### src/rtl/coin_collector.sv
// coin_collector: per-level coin state tracker. Samples the player/coin
// overlap once per video frame, drives coin visibility, a one-cycle pickup
// pulse, the exit-enable flag and a saturating lifetime pickup count.
module coin_collector #(
    parameter int SYNC_STAGES = 2,
    parameter int TOTAL_W     = 8
) (
    input  logic               Clk,
    input  logic               Reset,
    input  logic               frame_clk,
    input  logic               Level1_Active,
    input  logic               Level2_Active,
    input  logic               Level3_Active,
    input  logic [9:0]         CoinX,
    input  logic [9:0]         CoinY,
    input  logic [9:0]         CoinS,
    input  logic [9:0]         PlayerX,
    input  logic [9:0]         PlayerY,
    input  logic [9:0]         PlayerS,
    input  logic               Player_Dead,
    output logic               Coin_Visible,
    output logic               Coin_Pickup,
    output logic               Exit_Enable,
    output logic [TOTAL_W-1:0] Coins_Total
);

    typedef enum logic [1:0] {
        HIDDEN    = 2'd0,
        ARMED     = 2'd1,
        COLLECTED = 2'd2
    } state_t;

    state_t                 state_q, state_d;
    logic                   pickup_d;
    logic [SYNC_STAGES-1:0] sync_q;
    logic                   prev_q;
    logic                   sync_out;
    logic                   frame_tick;
    logic [2:0]             level_vec, lvl_q;
    logic                   level_change;
    logic signed [10:0]     diff_x, diff_y;
    logic [10:0]            dx, dy, lim;
    logic                   overlap;

    assign sync_out     = sync_q[SYNC_STAGES-1];
    assign frame_tick   = sync_out & ~prev_q;
    assign level_vec    = {Level3_Active, Level2_Active, Level1_Active};
    assign level_change = (level_vec != lvl_q);

    // Box overlap on centre distance; the edge-touching case counts as a hit
    always_comb begin
        diff_x  = $signed({1'b0, PlayerX}) - $signed({1'b0, CoinX});
        diff_y  = $signed({1'b0, PlayerY}) - $signed({1'b0, CoinY});
        dx      = diff_x[10] ? $unsigned(-diff_x) : $unsigned(diff_x);
        dy      = diff_y[10] ? $unsigned(-diff_y) : $unsigned(diff_y);
        lim     = {1'b0, PlayerS} + {1'b0, CoinS};
        overlap = (dx <= lim) && (dy <= lim);
    end

    // frame_clk synchronizer chain plus edge-detect flop
    always_ff @(posedge Clk or posedge Reset) begin
        if (Reset) begin
            sync_q <= '0;
            prev_q <= 1'b0;
        end else begin
            sync_q <= {sync_q[SYNC_STAGES-2:0], frame_clk};
            prev_q <= sync_out;
        end
    end

    // Next-state selection, highest-priority rule first
    always_comb begin
        state_d  = state_q;
        pickup_d = 1'b0;
        if (level_vec == '0) begin
            state_d = HIDDEN;
        end else if (level_change) begin
            state_d = ARMED;
        end else if (state_q == COLLECTED && Player_Dead) begin
            state_d = ARMED;
        end else if (state_q == ARMED && frame_tick && overlap && !Player_Dead) begin
            state_d  = COLLECTED;
            pickup_d = 1'b1;
        end
    end

    // State, level history, pickup pulse and saturating pickup count
    always_ff @(posedge Clk or posedge Reset) begin
        if (Reset) begin
            state_q     <= HIDDEN;
            lvl_q       <= '0;
            Coin_Pickup <= 1'b0;
            Coins_Total <= '0;
        end else begin
            state_q     <= state_d;
            lvl_q       <= level_vec;
            Coin_Pickup <= pickup_d;
            if (Coin_Pickup && (Coins_Total != '1))
                Coins_Total <= Coins_Total + 1'b1;
        end
    end

    assign Coin_Visible = (state_q == ARMED);
    assign Exit_Enable  = (state_q == COLLECTED);

endmodule

### config.mk
export PLATFORM = ihp-sg13g2
export DESIGN_NAME = coin_collector
export DESIGN_NICKNAME = d
export VERILOG_FILES = /design/src/rtl/coin_collector.sv
export SDC_FILE = /design/constraint.sdc
export NUM_CORES = 1
export LEC_CHECK = 0
export BUFFER_PORTS_ARGS = -buffer_cell sg13g2_buf_1
export CAP_MARGIN = 30
export CELL_PAD_IN_SITES_DETAIL_PLACEMENT = 0
export CELL_PAD_IN_SITES_GLOBAL_PLACEMENT = 1
export CORE_MARGIN = 24
export CORE_UTILIZATION = 47
export DETAILED_ROUTE_END_ITERATION = 12
export GPL_TIMING_DRIVEN = 0
export PLACE_DENSITY = 0.89
export SLEW_MARGIN = 25
export SYNTH_ARGS = -nofsm -noshare
export SYNTH_HDL_FRONTEND = slang
export SYNTH_SLANG_ARGS = --single-unit
### constraint.sdc
create_clock -name Clk -period 5.5 [get_ports Clk]
set_input_delay 0.55 -clock Clk [delete_from_list [all_inputs] [get_ports Clk]]
set_output_delay 0.55 -clock Clk [all_outputs]
set_load 0.005 [all_outputs]
==> flow_summary_export.csv <==
group,metric,value,unit
layout,fillers,864,
clocking,ctsLongestPathBuffers,2,
layout,nNetsFinal,748,
synthesis,synth.avg_cell_area,11.1,µm²
placement,hpwl,12.7,mm
sta,tightest_slew,0.374,ns
setup_path,worstSetupPathType,"in2reg",
layout,final_cell_mix,"94 x buf_1, 59 x nand2_1, 58 x o21ai_1, 44 x nor2_1, 44 x xnor2_1",
hold_path,hp-class,"reg2reg",
global_route,grt_pass1_wl,23.7,mm
setup_path,cp.required,5.57,ns
die,dieArea,28000,µm²
synthesis,netlist.top_cell.by_area,"dfrbpq_1",
clocking,cts_hold_buf,0,
placement,place_ws,2.65,ns
die,ios,78,
clocking,root_buffer,"buf_4",
sta,min_period,2.72,ns
sta,setup_viol,0,
sta,final_max_slew_viol_count,0,
sta,finalWorstSetupSlack,2.78,ns
die,fp.dieW,167,µm
die,taps,0,
pwr,pwr_density_cell,72.4,nW/µm²
synthesis,netlist_instances,603,
detailed_routing,dr.pass1.iters,4,
sta,fin_skew,0.00273,ns
synthesis,synth_top_cell_area_share,12.5,%
clocking,clkSinkCount,17,
synthesis,synth_seq_cells,17,
synthesis,yosysWarnings,1,
die,coreArea,13500,µm²
layout,final_common_cell,"buf_1",
clocking,clk_latency,0.18,ns
outcome,status,"completed",
setup_path,worstPathMaxFanout,8,
sta,slew_headroom,85.1,%
setup_path,path_cells,"buf_1, nor2b_1, buf_1, buf_1, nor2_1, nand3_1, a221oi_1, or2_1, buf_8, a21oi_2, xor2_1, a221oi_1, o21ai_1, a221oi_1, o21ai_1, nand3_1, a21o_1",
setup_path,slowest_stage,"a221oi_1",
layout,fin_util,54.0,%
clocking,cts_max_level,2,
synthesis,synth-main-ff-cell,"dfrbpq_1",
layout,antenna_cells,0,
global_route,grt_max_degree,9,
detailed_routing,post-route-drc-count,0,
detailed_routing,vias_per_cell,6.26,
detailed_routing,finalWirelength,15.0,mm
pwr,leakage,407,nW
setup_path,slowest_delay,0.28,ns
clocking,clkTransAtPathRegs,0.04,ns
placement,portBuffers,61,
detailed_routing,drt_iter0_markers,241,
pwr,p_total,0.528,mW
clocking,ctsResizeCount,0,
synthesis,ys_seq_area_share,12.5,%
sta,drv_fanout,0,
clocking,cts_made_buffers,5,
clocking,cts_setup_buffers,0,
synthesis,synthTopCellsByArea,"dfrbpq_1 12%, xnor2_1 9.6%, o21ai_1 7.9%",
detailed_routing,wl_per_cell,22.0,µm
synthesis,syn-num-nets,670,
sta,hold_viol_final,0,
synthesis,syn-cell-area,6680,µm²
die,initial_utilization,49.5,%
detailed_routing,vias,4269,
pwr,ir_drop,1.48,mV
layout,drive_above_1_share,3.81,%
setup_path,worstPathArrival,2.79,ns
sta,fin_setup_tns,0,ns
global_route,grt_antenna_before_repair,0,
setup_path,ff2ff_setup_slack,4.25,ns
layout,synthToLayoutAreaGrowth,9.04,%
sta,final.period_utilization,49.4,%
flow_run,drv_cap,0,
setup_path,critPathCaptureType,"flip-flop",
die,die_h,167,µm
sta,fmax,368,MHz
synthesis,ys_types,36,
sta,rsz0062_at_grt,"false",
global_route,track_usage,6.79,%
global_route,overflow,0,
global_route,grt_pass1_vias,4162,
setup_path,start_kind,"input port",
die,fp-row-count,30,
clocking,cts_tree,"done",
placement,gp_congestion,0.531,
detailed_routing,ant_nets,0,
[sequential cells by signal (all words and copies together), names as in the netlist]
signal,count
lvl_q,3
sync_q,2
Coins_Total,8
prev_q,1
state_q,2
Coin_Pickup,1
[metrics by stage]
stage                     hold slack [ns]  cells  area [µm²]
final                               0.193    682        7290
after global routing                0.194    682        7290
after CTS                           0.193    682        7290
after detailed placement            0.186    674        7200
after global placement              0.185    664        7130
after floorplan                     0.184    603        6680
[worst max-delay path: cells and delay by family]
kind | cells | cell delay, ns
AOI/OAI and AO/OA | 7 | 0.85
and+or+nand+nor | 5 | 0.80
buffers and inverters | 4 | 0.41
xor gates and xnor gates | 1 | 0.16
[kinds of logic after synthesis]
logic type | Yosys count | share of synthesized area [%]
simple gates | 299 | 40.7
compound gates | 155 | 24.8
buf+inv | 65 | 7.25
xor+xnor | 63 | 13.7
flops | 17 | 12.5
mux | 4 | 1.09
[metal layers]
layer	up-vias	track usage (%)	wire length, µm
Metal1	2301	-	-
Metal2	1900	16.6	8080
Metal3	68	11.1	6700
Metal4	0	0	251
Metal5	-	0	0
[cell type report]
type / instances / area [µm²] / area share, %
Multi-Input combinational cell: 521 / 5370 / 73.6
Inverter: 30 / 163 / 2.24
Clock inverter: 3 / 16.3 / 0.224
Clock buffer: 5 / 72.6 / 0.996
Sequential cell: 17 / 833 / 11.4
Buffer: 35 / 321 / 4.41
Timing Repair Buffer: 71 / 515 / 7.07
[power breakdown]
part	switching, mW	total [mW]	internal (mW)
Combinational	0.165	0.285	0.119
Sequential	0.00434	0.179	0.175
Clock	0.0287	0.0640	0.0350
Total	0.198	0.528	0.329
[Yosys cell counts, types with 10 or more instances]
cell type,number
a21o_1,17
a21oi_1,36
a221oi_1,28
a22oi_1,14
and2_1,19
buf_1,23
dfrbpq_1,17
inv_1,30
nand2_1,59
nand2b_1,31
nand3_1,31
nand4_1,10
nor2_1,44
nor2b_1,21
nor3_1,27
nor4_1,12
o21ai_1,58
or2_1,11
xnor2_1,44
xor2_1,19
[path summary, 6_finish.rpt]
kind / startpoint / cells after the start / endpoint
setup / recovery: CoinX[5] / 17 / state_q[0]
hold / removal: sync_q[0] / 0 / sync_q[1]
setup reg to reg: Coins_Total[2] / 9 / Coins_Total[2]
hold reg to reg: sync_q[0] / 0 / sync_q[1]
max in group asynchronous: Reset / 4 / sync_q[0]
min in group asynchronous: Reset / 2 / Coins_Total[5]
(Power assumes the default switching activity.)
